===== config.mk =====
export PLATFORM = asap7
export DESIGN_NAME = decoder_2dr_rr_sched
export DESIGN_NICKNAME = d
export VERILOG_FILES = /design/src/rtl/decoder_2dr_rr_sched.sv
export SDC_FILE = /design/constraint.sdc
export NUM_CORES = 1
export LEC_CHECK = 0
export BUFFER_PORTS_ARGS = -buffer_cell BUFx2_ASAP7_75t_R
export CAP_MARGIN = 20
export CORE_AREA = 0.5 0.5 6.1 6.3
export CORNER = BC
export CTS_BUF_LIST = BUFx16f_ASAP7_75t_R
export DETAILED_ROUTE_END_ITERATION = 10
export DIE_AREA = 0 0 6.6 6.8
export GPL_ROUTABILITY_DRIVEN = 0
export GPL_TIMING_DRIVEN = 0
export PLACE_DENSITY = 0.76
export SYNTH_ARGS = -nofsm -noshare
export SYNTH_HDL_FRONTEND = slang
export SYNTH_SLANG_ARGS = --single-unit
export TNS_END_PERCENT = 50

===== constraint.sdc =====
# times in ps, capacitances in fF
create_clock -name clk -period 180 [get_ports clk]
set_input_delay 18 -clock clk [delete_from_list [all_inputs] [get_ports clk]]
set_output_delay 18 -clock clk [all_outputs]
set_load 0.5 [all_outputs]

===== src/rtl/decoder_2dr_rr_sched.sv =====
// decoder_2dr_rr_sched
// Round-robin scheduler sharing one dual-rail-input, one-hot-output decoder
// among N = 2**SIZE requesters. The winner's index is driven to the decoder as
// a dual-rail code for one cycle, the clocked one-hot reply is awaited, and a
// one-cycle grant is returned to the winner.
//
// Optional feature macro: DECODER_SCHED_CHECK_EN
//   defined   : one-hot reply compare, timeout, err pulse, warning message
//   undefined : WAIT lasts exactly DEC_LAT cycles, dec_out ignored, err = 0
//
// Parameters:
//   warning_file  tag for mismatch/timeout messages ("" = no message output)
//   SIZE          decoder address bits
//   DEC_LAT       decoder latency in cycles (code-present cycle to one-hot out)
//   TIMEOUT       max WAIT cycles before the decoder is declared dead (> DEC_LAT)
// Ports:
//   clk        rising-edge clock
//   rst        asynchronous active-high reset
//   req        request pulses, bit i = requester i
//   dec_in     dual-rail code, [b][0] = bit b is 1, [b][1] = bit b is 0, 00 = spacer
//   dec_valid  high in the cycle dec_in carries a code
//   dec_out    one-hot reply from decoder
//   grant      one-hot, one-cycle grant
//   busy       scheduler not idle
//   err        one-cycle pulse on mismatch/timeout
module decoder_2dr_rr_sched #(
    parameter string       warning_file = "",
    parameter int unsigned SIZE         = 2,
    parameter int unsigned DEC_LAT      = 1,
    parameter int unsigned TIMEOUT      = 4
) (
    input  logic                      clk,
    input  logic                      rst,
    input  logic [(1 << SIZE)-1:0]    req,
    output logic [SIZE-1:0][1:0]      dec_in,
    output logic                      dec_valid,
    input  logic [(1 << SIZE)-1:0]    dec_out,
    output logic [(1 << SIZE)-1:0]    grant,
    output logic                      busy,
    output logic                      err
);

    localparam int unsigned N     = 1 << SIZE;
    localparam int unsigned CNT_W = $clog2(TIMEOUT + DEC_LAT + 2);

    typedef enum logic [1:0] {
        ST_IDLE,
        ST_ISSUE,
        ST_WAIT,
        ST_GRANT
    } state_t;

    state_t            state;
    logic [N-1:0]      pend;
    logic [SIZE-1:0]   ptr;
    logic [SIZE-1:0]   sel;
    logic [CNT_W-1:0]  cnt;

    logic [SIZE-1:0]   win_c;
    logic [N-1:0]      sel_oh_c;
    logic [N-1:0]      clr_c;
    logic              to_grant_c;
    logic              to_fail_c;

    // First pending requester at or after ptr (wrapping); lowest offset wins.
    function automatic logic [SIZE-1:0] rr_pick(input logic [N-1:0]    p,
                                                input logic [SIZE-1:0] start);
        logic [SIZE-1:0] idx;
        rr_pick = start;
        for (int k = N - 1; k >= 0; k--) begin
            idx = start + SIZE'(k);
            if (p[idx]) rr_pick = idx;
        end
    endfunction

    // Binary index to dual-rail code: exactly one rail high per bit.
    function automatic logic [SIZE-1:0][1:0] dual_rail(input logic [SIZE-1:0] v);
        for (int b = 0; b < int'(SIZE); b++) begin
            dual_rail[b] = v[b] ? 2'b01 : 2'b10;
        end
    endfunction

`ifdef DECODER_SCHED_CHECK_EN
    // Report one warning line per failed decoder transaction.
    function automatic void log_fail(input logic [SIZE-1:0] s,
                                     input logic [N-1:0]    d);
        if (warning_file != "") begin
            $display("%0t decoder_2dr_rr_sched [%s]: decoder fault sel=%0d dec_out=%b",
                     $time, warning_file, s, d);
        end
    endfunction
`else
    // Reply and log path are absent in this build.
    logic unused_dec_out;
    assign unused_dec_out = ^dec_out;
    localparam bit unused_log_path = (warning_file != "");
`endif

    // Winner selection and WAIT-state exit decisions.
    always_comb begin
        win_c      = rr_pick(pend, ptr);
        sel_oh_c   = N'(1) << sel;
        to_grant_c = 1'b0;
        to_fail_c  = 1'b0;
        if (state == ST_WAIT) begin
`ifdef DECODER_SCHED_CHECK_EN
            if (dec_out != '0) begin
                if (dec_out == sel_oh_c) to_grant_c = 1'b1;
                else                     to_fail_c  = 1'b1;
            end else if ((cnt + CNT_W'(1)) == CNT_W'(TIMEOUT)) begin
                to_fail_c = 1'b1;
            end
`else
            if (cnt == CNT_W'(DEC_LAT - 1)) to_grant_c = 1'b1;
`endif
        end
        clr_c = to_grant_c ? sel_oh_c : '0;
    end

    // Scheduler FSM, pending set and round-robin pointer.
    always_ff @(posedge clk or posedge rst) begin
        if (rst) begin
            state     <= ST_IDLE;
            pend      <= '0;
            ptr       <= '0;
            sel       <= '0;
            cnt       <= '0;
            dec_in    <= '0;
            dec_valid <= 1'b0;
            grant     <= '0;
            busy      <= 1'b0;
            err       <= 1'b0;
        end else begin
            // A same-edge request re-arms the bit being granted.
            pend      <= (pend & ~clr_c) | req;
            dec_in    <= '0;
            dec_valid <= 1'b0;
            grant     <= '0;
            err       <= 1'b0;
            case (state)
                ST_IDLE: begin
                    if (pend != '0) begin
                        sel       <= win_c;
                        dec_in    <= dual_rail(win_c);
                        dec_valid <= 1'b1;
                        busy      <= 1'b1;
                        state     <= ST_ISSUE;
                    end
                end
                ST_ISSUE: begin
                    cnt   <= '0;
                    state <= ST_WAIT;
                end
                ST_WAIT: begin
                    if (to_grant_c) begin
                        grant <= sel_oh_c;
                        ptr   <= sel + SIZE'(1);
                        state <= ST_GRANT;
                    end else if (to_fail_c) begin
                        // Request stays pending and is retried from IDLE.
                        err   <= 1'b1;
                        busy  <= 1'b0;
                        state <= ST_IDLE;
`ifdef DECODER_SCHED_CHECK_EN
                        log_fail(sel, dec_out);
`endif
                    end else begin
                        cnt <= cnt + CNT_W'(1);
                    end
                end
                ST_GRANT: begin
                    busy  <= 1'b0;
                    state <= ST_IDLE;
                end
                default: begin
                    busy  <= 1'b0;
                    state <= ST_IDLE;
                end
            endcase
        end
    end

endmodule


==> flow_summary.ini, run 1 <==
[min_path]
hold_depth = 3
min-delay-start = req[2]
hp-class = input pin to flip-flop
min_to = pend[2]

[place]
place_area_um2 = 19.45
dpl.hpwl_um = 180.2
dp.cells = 189
dpl_worst_slack_ps = 21.05
io_buffers = 15

[clocking]
cts-root-buf = BUFx16f
cts_num_sinks = 23
cts_tree = done
post-cts-setup-buffers = 0
holdBufCountCts = 2
cts_max_path_buffers = 2
clock_latency_ps = 28
cts.clk_slew.worst_paths_ps = 8
h-tree-depth = 1
cts_resized = 0
cts_buffers = 3

[power_and_ir_drop]
peakVddDrop_mv = 18.62
leakage_nw = 10.79
pwr_density_cell_mw_per_mm2 = 27210
p_total_mw = 0.5606

[outcome]
status = finished with violations
violations = negative hold slack

[timing]
setup-tns-final_ps = 0
setup_viol = 0
finClkSkew_ps = 1.507
finalCritPeriodShare_pct = 90.80
tightest_slew_ps = 135.1
rsz0062_at_grt = false
finalHoldViolations = 1
fin_crit_ps = 163.4
setup_ws_ps = 16.56
relSlewSlack_pct = 57.79
finalMaxSlewViolations = 0
fmax_mhz = 6119
whs_ps = -0.2303

[die]
core_area_um2 = 31.23
rows = 21
die_h_um = 6.800
die_w_um = 6.600
io_pins = 21
start_util_pct = 51.77
die_area_um2 = 44.88

[layout]
n_antenna_cell = 0
drive_gt1_share_pct = 32.68
postLayoutCoreUtil_pct = 65.97
n_fill_cell = 182
areaGrowthSynthToFinish_pct = 27.41
fin_cells = 195
design_area_um2 = 20.60
nNetsFinal = 164

[grt]
globalRouteTotalUtil_pct = 7.481
overflow = 0
grt_max_degree = 24
grt_pass1_vias = 964
grt_first_pass_wirelength_um = 410

[drt]
drt-vias-per-instance = 5.323
drt-total-wl_um = 240
vias = 1038
antenna_left = 0
drt-pass1-iter-count = 2
drc = 0
wl_per_cell_um = 1.231
drt_iter0_drc = 23

[logic_synthesis]
yosysTopAreaCell = DFFASRHQNx1
syn_area_per_cell_um2 = 0.1470
synth_seq_cells = 23
synth_cells = 110
synthTopCellsByArea = DFFASRHQNx1 54%, INVx1 7.0%, OA21x2 3.8%
yosysTopAreaCellShare_pct = 53.92
syn_area_um2 = 16.17
yosys_warnings = 1
yosysUniqueCellTypes = 26
yosysSeqAreaShare_pct = 53.92

[setup_path]
crit_path_max_incr_delay_ps = 53
rrSetupSlack_ps = 17
reg2reg_depth = 5
cp_top_family = compound AO/OA/AOI/OAI gates
critPathBufInv = 1
cp-start-kind = flip-flop
endpoint_kind = flip-flop
critPathArrivalTime_ps = 178
cp_slowest_cell = DFFASRHQNx1
reg2reg_to = sel[0]
r2r_start = pend[3]
crit_chain = NAND2x1, OA211x2, BUFx6f, OA21x2, AO22x2
critPathKind = flip-flop to flip-flop
critPathMaxFanout = 8
critPathRequiredTime_ps = 194

[run]
drv_cap = 0
[cells in the mapped netlist, drive strengths merged]
library cell / number
AO22: 1
TIEHI: 1
NAND2: 5
OA21: 6
AO32: 2
XOR2: 1
DFFASRHQN: 23
OR4: 1
AOI21: 3
OR2: 3
OR3: 4
AND5: 1
AO21: 5
AND2: 4
NOR2: 3
AND3: 4
BUF: 3
INV: 28
OA22: 2
TIELO: 1
OA211: 4
OAI21: 5
[cells in the final DEF (no fill, tap or decap), drive strengths merged]
cell	synthesis	routed
INV	28	29
DFFASRHQN	23	23
TIEHI	1	23
BUF	3	23
OA21	6	6
AO21	5	5
NAND2	5	5
OAI21	5	5
OA211	4	4
OR3	4	4
AND2	4	4
AND3	4	4
OR2	3	3
NOR2	3	3
AOI21	3	3
AO32	2	2
OA22	2	2
AND5	1	1
AO22	1	1
OR4	1	1
XOR2	1	1
TIELO	1	1
[flip-flops by register name (all words and copies together) (netlist names)]
name,count
busy,1
cnt,3
dec_in,4
dec_valid,1
grant,4
pend,4
ptr,2
sel,2
state,2
[cells by family (layout without fill, tap and decap cells)]
logic type,after synthesis,after routing,synth area share [%]
buf+inv,31,52,10.10
compound gates,28,28,19.30
simple gates,25,25,15.15
flops,23,23,53.92
other cells,2,24,0.5410
xor+xnor,1,1,0.9919
[worst register-to-register path, delay by kind of cell, from the launching register on]
kind,cells,stage delay (ps)
buffers and inverters,1,15
flip-flops,1,53
AND/OR/NAND/NOR,1,22
AO/OA/AOI/OAI,3,59
[layer usage]
layer	GRT usage, %	vias to the layer above	wire, um
M7	0	-	0
M6	0	0	0
M5	2.825	0	8
M4	1.719	14	13
M3	17.21	53	137
M2	14.70	561	81
M1	-	410	-
[how the worst max path moves through the flow]
stage | cells past startpoint | from | end
floorplan | 5 | pend[3] | sel[0]
global placement | 5 | pend[3] | sel[0]
detailed placement | 5 | pend[3] | sel[0]
CTS | 5 | pend[3] | sel[0]
global route | 5 | pend[3] | sel[0]
finish | 5 | pend[3] | sel[0]
[area by class of cell]
cell class / instances / area, um2 / area share (%)
sequential: 23 / 8.719 / 42.32
multi-input combinational: 54 / 5.730 / 27.81
inverter: 28 / 1.268 / 6.157
timing repair buffer: 17 / 1.239 / 6.016
tap: 42 / 1.225 / 5.945
tie: 24 / 1.050 / 5.096
clock buffer: 3 / 0.9623 / 4.671
buffer: 3 / 0.3645 / 1.769
clock inverter: 1 / 0.04374 / 0.2123
[report_power, final]
group          internal [mW]  switching (mW)  total, mW  leakage, nW
combinational         0.0630          0.0591      0.122         7.18
clock                  0.153          0.0692      0.223        0.995
sequential             0.189          0.0272      0.216         2.61
total                  0.405           0.156      0.561         10.8
No activity file was read; power rests on OpenSTA's default activity.
==> run 2: changes to the inputs <==
--- a/config.mk
+++ b/config.mk
@@ -15,6 +15,7 @@
 export GPL_ROUTABILITY_DRIVEN = 0
 export GPL_TIMING_DRIVEN = 0
 export PLACE_DENSITY = 0.76
+export SETUP_SLACK_MARGIN = 40.0
 export SYNTH_ARGS = -nofsm -noshare
 export SYNTH_HDL_FRONTEND = slang
 export SYNTH_SLANG_ARGS = --single-unit
==> constraint.sdc (replaced) <==
# times in ps, capacitances in fF
create_clock -name clk -period 180 [get_ports clk]
set_input_delay 27 -clock clk [delete_from_list [all_inputs] [get_ports clk]]
set_output_delay 27 -clock clk [all_outputs]
set_load 0.5 [all_outputs]
==> flow_summary.ini, run 2 (synthesis gave the netlist of run 1 again) <==
[layout]
n_antenna_cell = 0
n_fill_cell = 170
multi_input_area_um2 = 5.730
nNetsFinal = 174
drive_gt1_share_pct = 36.81
seqCellArea_um2 = 8.719
final_common_cell = INVx1
mostFrequentLayoutCells = 27 x INVx1, 23 x DFFASRHQNx1, 23 x TIEHIx1
areaGrowthSynthToFinish_pct = 33.00
reg.largest.list = dec_in (4), grant (4), pend (4)

[grt]
globalRouteTotalUtil_pct = 8.049
grt_first_pass_wirelength_um = 437
overflow = 0
grt_max_degree = 24
grt_pass1_vias = 1046

[drt]
drt-pass1-iter-count = 2
dr_wl_m3_um = 140
drc = 0
wl_per_cell_um = 1.244
wirelength_m2_um = 85
drt_iter0_drc = 17
antenna_left = 0
drt-total-wl_um = 255
drt-vias-per-instance = 5.302
vias = 1087
wl_m4_um = 18

[power_and_ir_drop]
p_comb_share_pct = 24.7
peakVddDrop_mv = 18.10
p_switching_mw = 0.1594
p_int_mw = 0.4175
seqPwrFrac_pct = 36.7
clkPwrFrac_pct = 38.6
swShare_pct = 27.64
pwr_density_cell_mw_per_mm2 = 26830
leakage_nw = 12.08

[outcome]
status = finished, final reports clean

[clocking]
clock_latency_ps = 29
h-tree-depth = 1
cts-root-buf = BUFx16f
cts_num_sinks = 23
cts_buffers = 3
holdBufCountCts = 0
cts_tree = done
cts_resized = 0
cts.clk_slew.worst_paths_ps = 10
cts_max_path_buffers = 2

[setup_path]
r2r_start = pend[1]
critPathLaunch = pend[1]
critPathRequiredTime_ps = 195
critPathArrivalTime_ps = 166
rrSetupSlack_ps = 29
reg2reg_depth = 5
endpoint_kind = flip-flop
crit_chain = NAND2x1, OA211x2, BUFx6f, OA21x2, AO22x2
crit_path_max_incr_delay_ps = 48
cp_top_family = compound AO/OA/AOI/OAI gates
critPathKind = flip-flop to flip-flop
cp-start-kind = flip-flop
reg2reg_to = sel[0]
critPathBufInv = 1
cp_slowest_cell = DFFASRHQNx1
critPathMaxFanout = 6

[die]
rows = 21
die_w_um = 6.600
die_h_um = 6.800
io_pins = 21
core_area_um2 = 31.23
die_area_um2 = 44.88
start_util_pct = 51.77

[min_path]
min-delay-start = req[1]
hp-class = input pin to flip-flop
hold_depth = 3
min_to = pend[1]

[timing]
tightest_slew_ps = 135.1
finalCritPeriodShare_pct = 84.13
relSlewSlack_pct = 57.77
fmax_mhz = 6604
rsz0062_at_grt = true
setup-tns-final_ps = 0
finalHoldViolations = 0
whs_ps = 7.789
finalMaxSlewViolations = 0
setup_viol = 0
fin_crit_ps = 151.4
finClkSkew_ps = 1.937

[place]
io_buffers = 15
dpl.hpwl_um = 181.3

[run]
drv_cap = 0
==> run 2: cell count changes in the layout (fill, tap and decap cells not counted), sizes merged <==
cell | previous run | this run
BUF | 23 | 33
==> run 2: area by class of cell <==
type	instances	area share, %
clock buffers	3	4.475
inverters	28	5.898
well taps	42	5.695
multi-input cells	54	26.64
clock inverters	1	0.2034
tie cells	24	4.881
flip-flops and latches	23	40.54
repair buffers	27	9.966
plain buffers	3	1.695
==> run 2: how the worst max path moves through the flow <==
stage,cells past startpoint,endpoint
6_report,5,sel[0]
3_3_place_gp,5,sel[0]
2_1_floorplan,5,sel[0]
5_1_grt,5,sel[0]
3_5_place_dp,5,sel[0]
4_1_cts,5,sel[0]
==> run 2: power groups by stage <==
stage | logic, mW | clock network (mW) | registers, mW
after floorplan | 0.0977 | 0 | 0.214
after global placement | 0.121 | 0 | 0.216
after detailed placement | 0.123 | 0 | 0.217
after CTS | 0.143 | 0.224 | 0.212
after global routing | 0.150 | 0.230 | 0.214
final | 0.142 | 0.223 | 0.212
==> run 2: worst register-to-register path, stage delays in order (launching register included) <==
cell and delay (ps):
DFFASRHQNx1 48, NAND2x1 17, OA211x2 24, BUFx6f 14
OA21x2 18, AO22x2 16
==> run 2: metrics by stage <==
step | utilization, % | power (mW) | worst slack, ps | instances | instance area [um2]
global route | 68.86 | 0.5933 | 26.32 | 205 | 21.51
floorplan | - | 0.3113 | 30.64 | 132 | 17.13
detailed placement | 62.28 | 0.3396 | 23.09 | 189 | 19.45
finish | 68.86 | 0.5770 | 28.57 | 205 | 21.51
global placement | 62.28 | 0.3369 | 23.81 | 189 | 19.45
CTS | 68.58 | 0.5785 | 29.16 | 204 | 21.42
==> run 2: repair_timing <==
| item | CTS | global route |
|---|---|---|
| endpoints found under the setup margin | 18 | 14 |
| setup buffers | 11 | 1 |
| pin swaps | 4 | 5 |
==> run 2: per-layer routing <==
metal	track usage, %	part of all wire [%]	vias up
M1	-	-	430
M2	16.71	33	585
M3	17.43	55	59
M4	1.624	7.1	13
M5	3.734	3.9	0
M6	0	0	0
M7	0	0	-
==> run 3: changes to the inputs <==
--- a/config.mk
+++ b/config.mk
@@ -7,14 +7,14 @@
 export LEC_CHECK = 0
 export BUFFER_PORTS_ARGS = -buffer_cell BUFx2_ASAP7_75t_R
 export CAP_MARGIN = 20
-export CORE_AREA = 0.5 0.5 6.1 6.3
+export CORE_AREA = 0.5 0.5 6.3 6.5
 export CORNER = BC
 export CTS_BUF_LIST = BUFx16f_ASAP7_75t_R
 export DETAILED_ROUTE_END_ITERATION = 10
-export DIE_AREA = 0 0 6.6 6.8
+export DIE_AREA = 0 0 6.8 7
 export GPL_ROUTABILITY_DRIVEN = 0
 export GPL_TIMING_DRIVEN = 0
-export PLACE_DENSITY = 0.76
+export PLACE_DENSITY = 0.75
 export SETUP_SLACK_MARGIN = 40.0
 export SYNTH_ARGS = -nofsm -noshare
 export SYNTH_HDL_FRONTEND = slang
==> constraint.sdc (replaced) <==
# times in ps, capacitances in fF
create_clock -name clk -period 130 [get_ports clk]
set_input_delay 19.5 -clock clk [delete_from_list [all_inputs] [get_ports clk]]
set_output_delay 19.5 -clock clk [all_outputs]
set_load 0.5 [all_outputs]
==> flow_summary.ini, run 3 (synthesis gave the netlist of run 1 again) <==
[outcome]
status = finished with violations
violations = negative hold slack, negative setup slack

[layout]
drive_gt1_share_pct = 36.81
mostFrequentLayoutCells = 27 x INVx1, 23 x DFFASRHQNx1, 23 x TIEHIx1
postLayoutCoreUtil_pct = 64.02
final_common_cell = INVx1
fin_cells = 207
n_antenna_cell = 0
seqCellArea_um2 = 8.719
multi_input_area_um2 = 5.788
nNetsFinal = 174
n_fill_cell = 177
areaGrowthSynthToFinish_pct = 34.63
reg.largest.list = dec_in (4), grant (4), pend (4)

[setup_path]
cp-start-kind = flip-flop
critPathArrivalTime_ps = 164
endpoint_kind = flip-flop
critPathKind = flip-flop to flip-flop
critPathRequiredTime_ps = 145
critPathMaxFanout = 5

[timing]
whs_ps = -0.1444
rsz0062_at_grt = true
finalMaxSlewViolations = 0
fmax_mhz = 6714
finClkSkew_ps = 1.964
relSlewSlack_pct = 56.40
fin_crit_ps = 148.9
tightest_slew_ps = 139.5
setup_ws_ps = -18.95
setup_viol = 22
finalCritPeriodShare_pct = 114.6
finalHoldViolations = 1

[clocking]
cts-root-buf = BUFx16f
cts.clk_slew.worst_paths_ps = 9
clock_latency_ps = 29
holdBufCountCts = 0
cts_max_path_buffers = 2
h-tree-depth = 1
cts_buffers = 3
cts_tree = done
cts_num_sinks = 23

[min_path]
hp-class = input pin to flip-flop

[drt]
drc = 0
drt-pass1-iter-count = 2
drt-total-wl_um = 256
wirelength_m2_um = 94
wl_per_cell_um = 1.237
antenna_left = 0
drt_iter0_drc = 7
dr_wl_m3_um = 139
wl_m4_um = 15
drt-vias-per-instance = 5.382
vias = 1114

[die]
die_area_um2 = 47.60
start_util_pct = 47.55
die_h_um = 7
core_area_um2 = 34.00
die_w_um = 6.800
io_pins = 21
rows = 22

[grt]
grt_pass1_vias = 1032
grt_max_degree = 24
grt_first_pass_wirelength_um = 436
globalRouteTotalUtil_pct = 7.470
overflow = 0

[run]
drv_cap = 0

[power_and_ir_drop]
leakage_nw = 12.49
pwr_density_cell_mw_per_mm2 = 36690
peakVddDrop_mv = 23.82

[place]
dp.cells = 191
io_buffers = 15
dpl.hpwl_um = 176.2
run 3: changes by cell type in the layout (fill, tap and decap cells not counted):
cell,delta
BUFx2,-10
BUFx3,+10
AND2x2,-1
AND2x4,+1
run 3: area by class of cell:
class | count | share of cell area, %
plain buffers | 3 | 1.674
clock buffers | 3 | 4.421
clock inverters | 1 | 0.2009
inverters | 28 | 5.827
multi-input cells | 54 | 26.59
flip-flops and latches | 23 | 40.05
well taps | 44 | 5.894
tie cells | 24 | 4.823
repair buffers | 27 | 10.52
run 3: timing repair:
| action | 4_1_cts | 5_1_grt |
|---|---|---|
| gates cloned | 0 | 0 |
| setup buffers | 10 | 2 |
| endpoints found under the setup margin | 33 | 33 |
| resized for setup | 10 | 0 |
| pin swaps | 7 | 1 |
run 3: per-layer routing:
layer  vias up  share of wire [%]  track usage [%]
M2         610                 37            16.73
M1         430                  -                -
M4          11                5.9            1.208
M3          63                 54            15.61
M7           -                  0                0
M5           0                2.7            2.997
M6           0                  0                0
run 3: per-stage QoR:
step,instance area [um2],total power [mW],setup WS (ps),setup TNS (ps)
6_report,21.77,0.7988,-18.95,-202.2
5_1_grt,21.77,0.8226,-22.26,-273.6
4_1_cts,21.59,0.7995,-18.05,-203.5
3_5_place_dp,19.57,0.4701,-26.43,-293.4
3_3_place_gp,19.57,0.4662,-24.92,-267.9
2_1_floorplan,17.19,0.4311,-19.27,-141.7
run 3: final timing paths:
check	start	to	slack, ps	cells past startpoint
hold / removal	req[2]	pend[2]	-0.1	3
hold reg to reg	busy	busy	50	2
max in group asynchronous	rst	pend[1]	84	2
setup / recovery	pend[1]	sel[0]	-19	5
min in group asynchronous	rst	state[1]	25	2
setup reg to reg	pend[1]	sel[0]	-19	5
run 3: power by group:
part / leakage, nW / internal [mW] / switching, mW
combinational: 8.88 / 0.106 / 0.0910
clock: 0.995 / 0.212 / 0.0950
sequential: 2.61 / 0.261 / 0.0329
total: 12.5 / 0.580 / 0.219
run 3: worst max-delay path, cell delays in order (launching register included):
cell,delay (ps)
DFFASRHQNx1,48
NAND2x1,17
OA211x2,23
BUFx6f,14
OA21x2,17
AO22x2,15
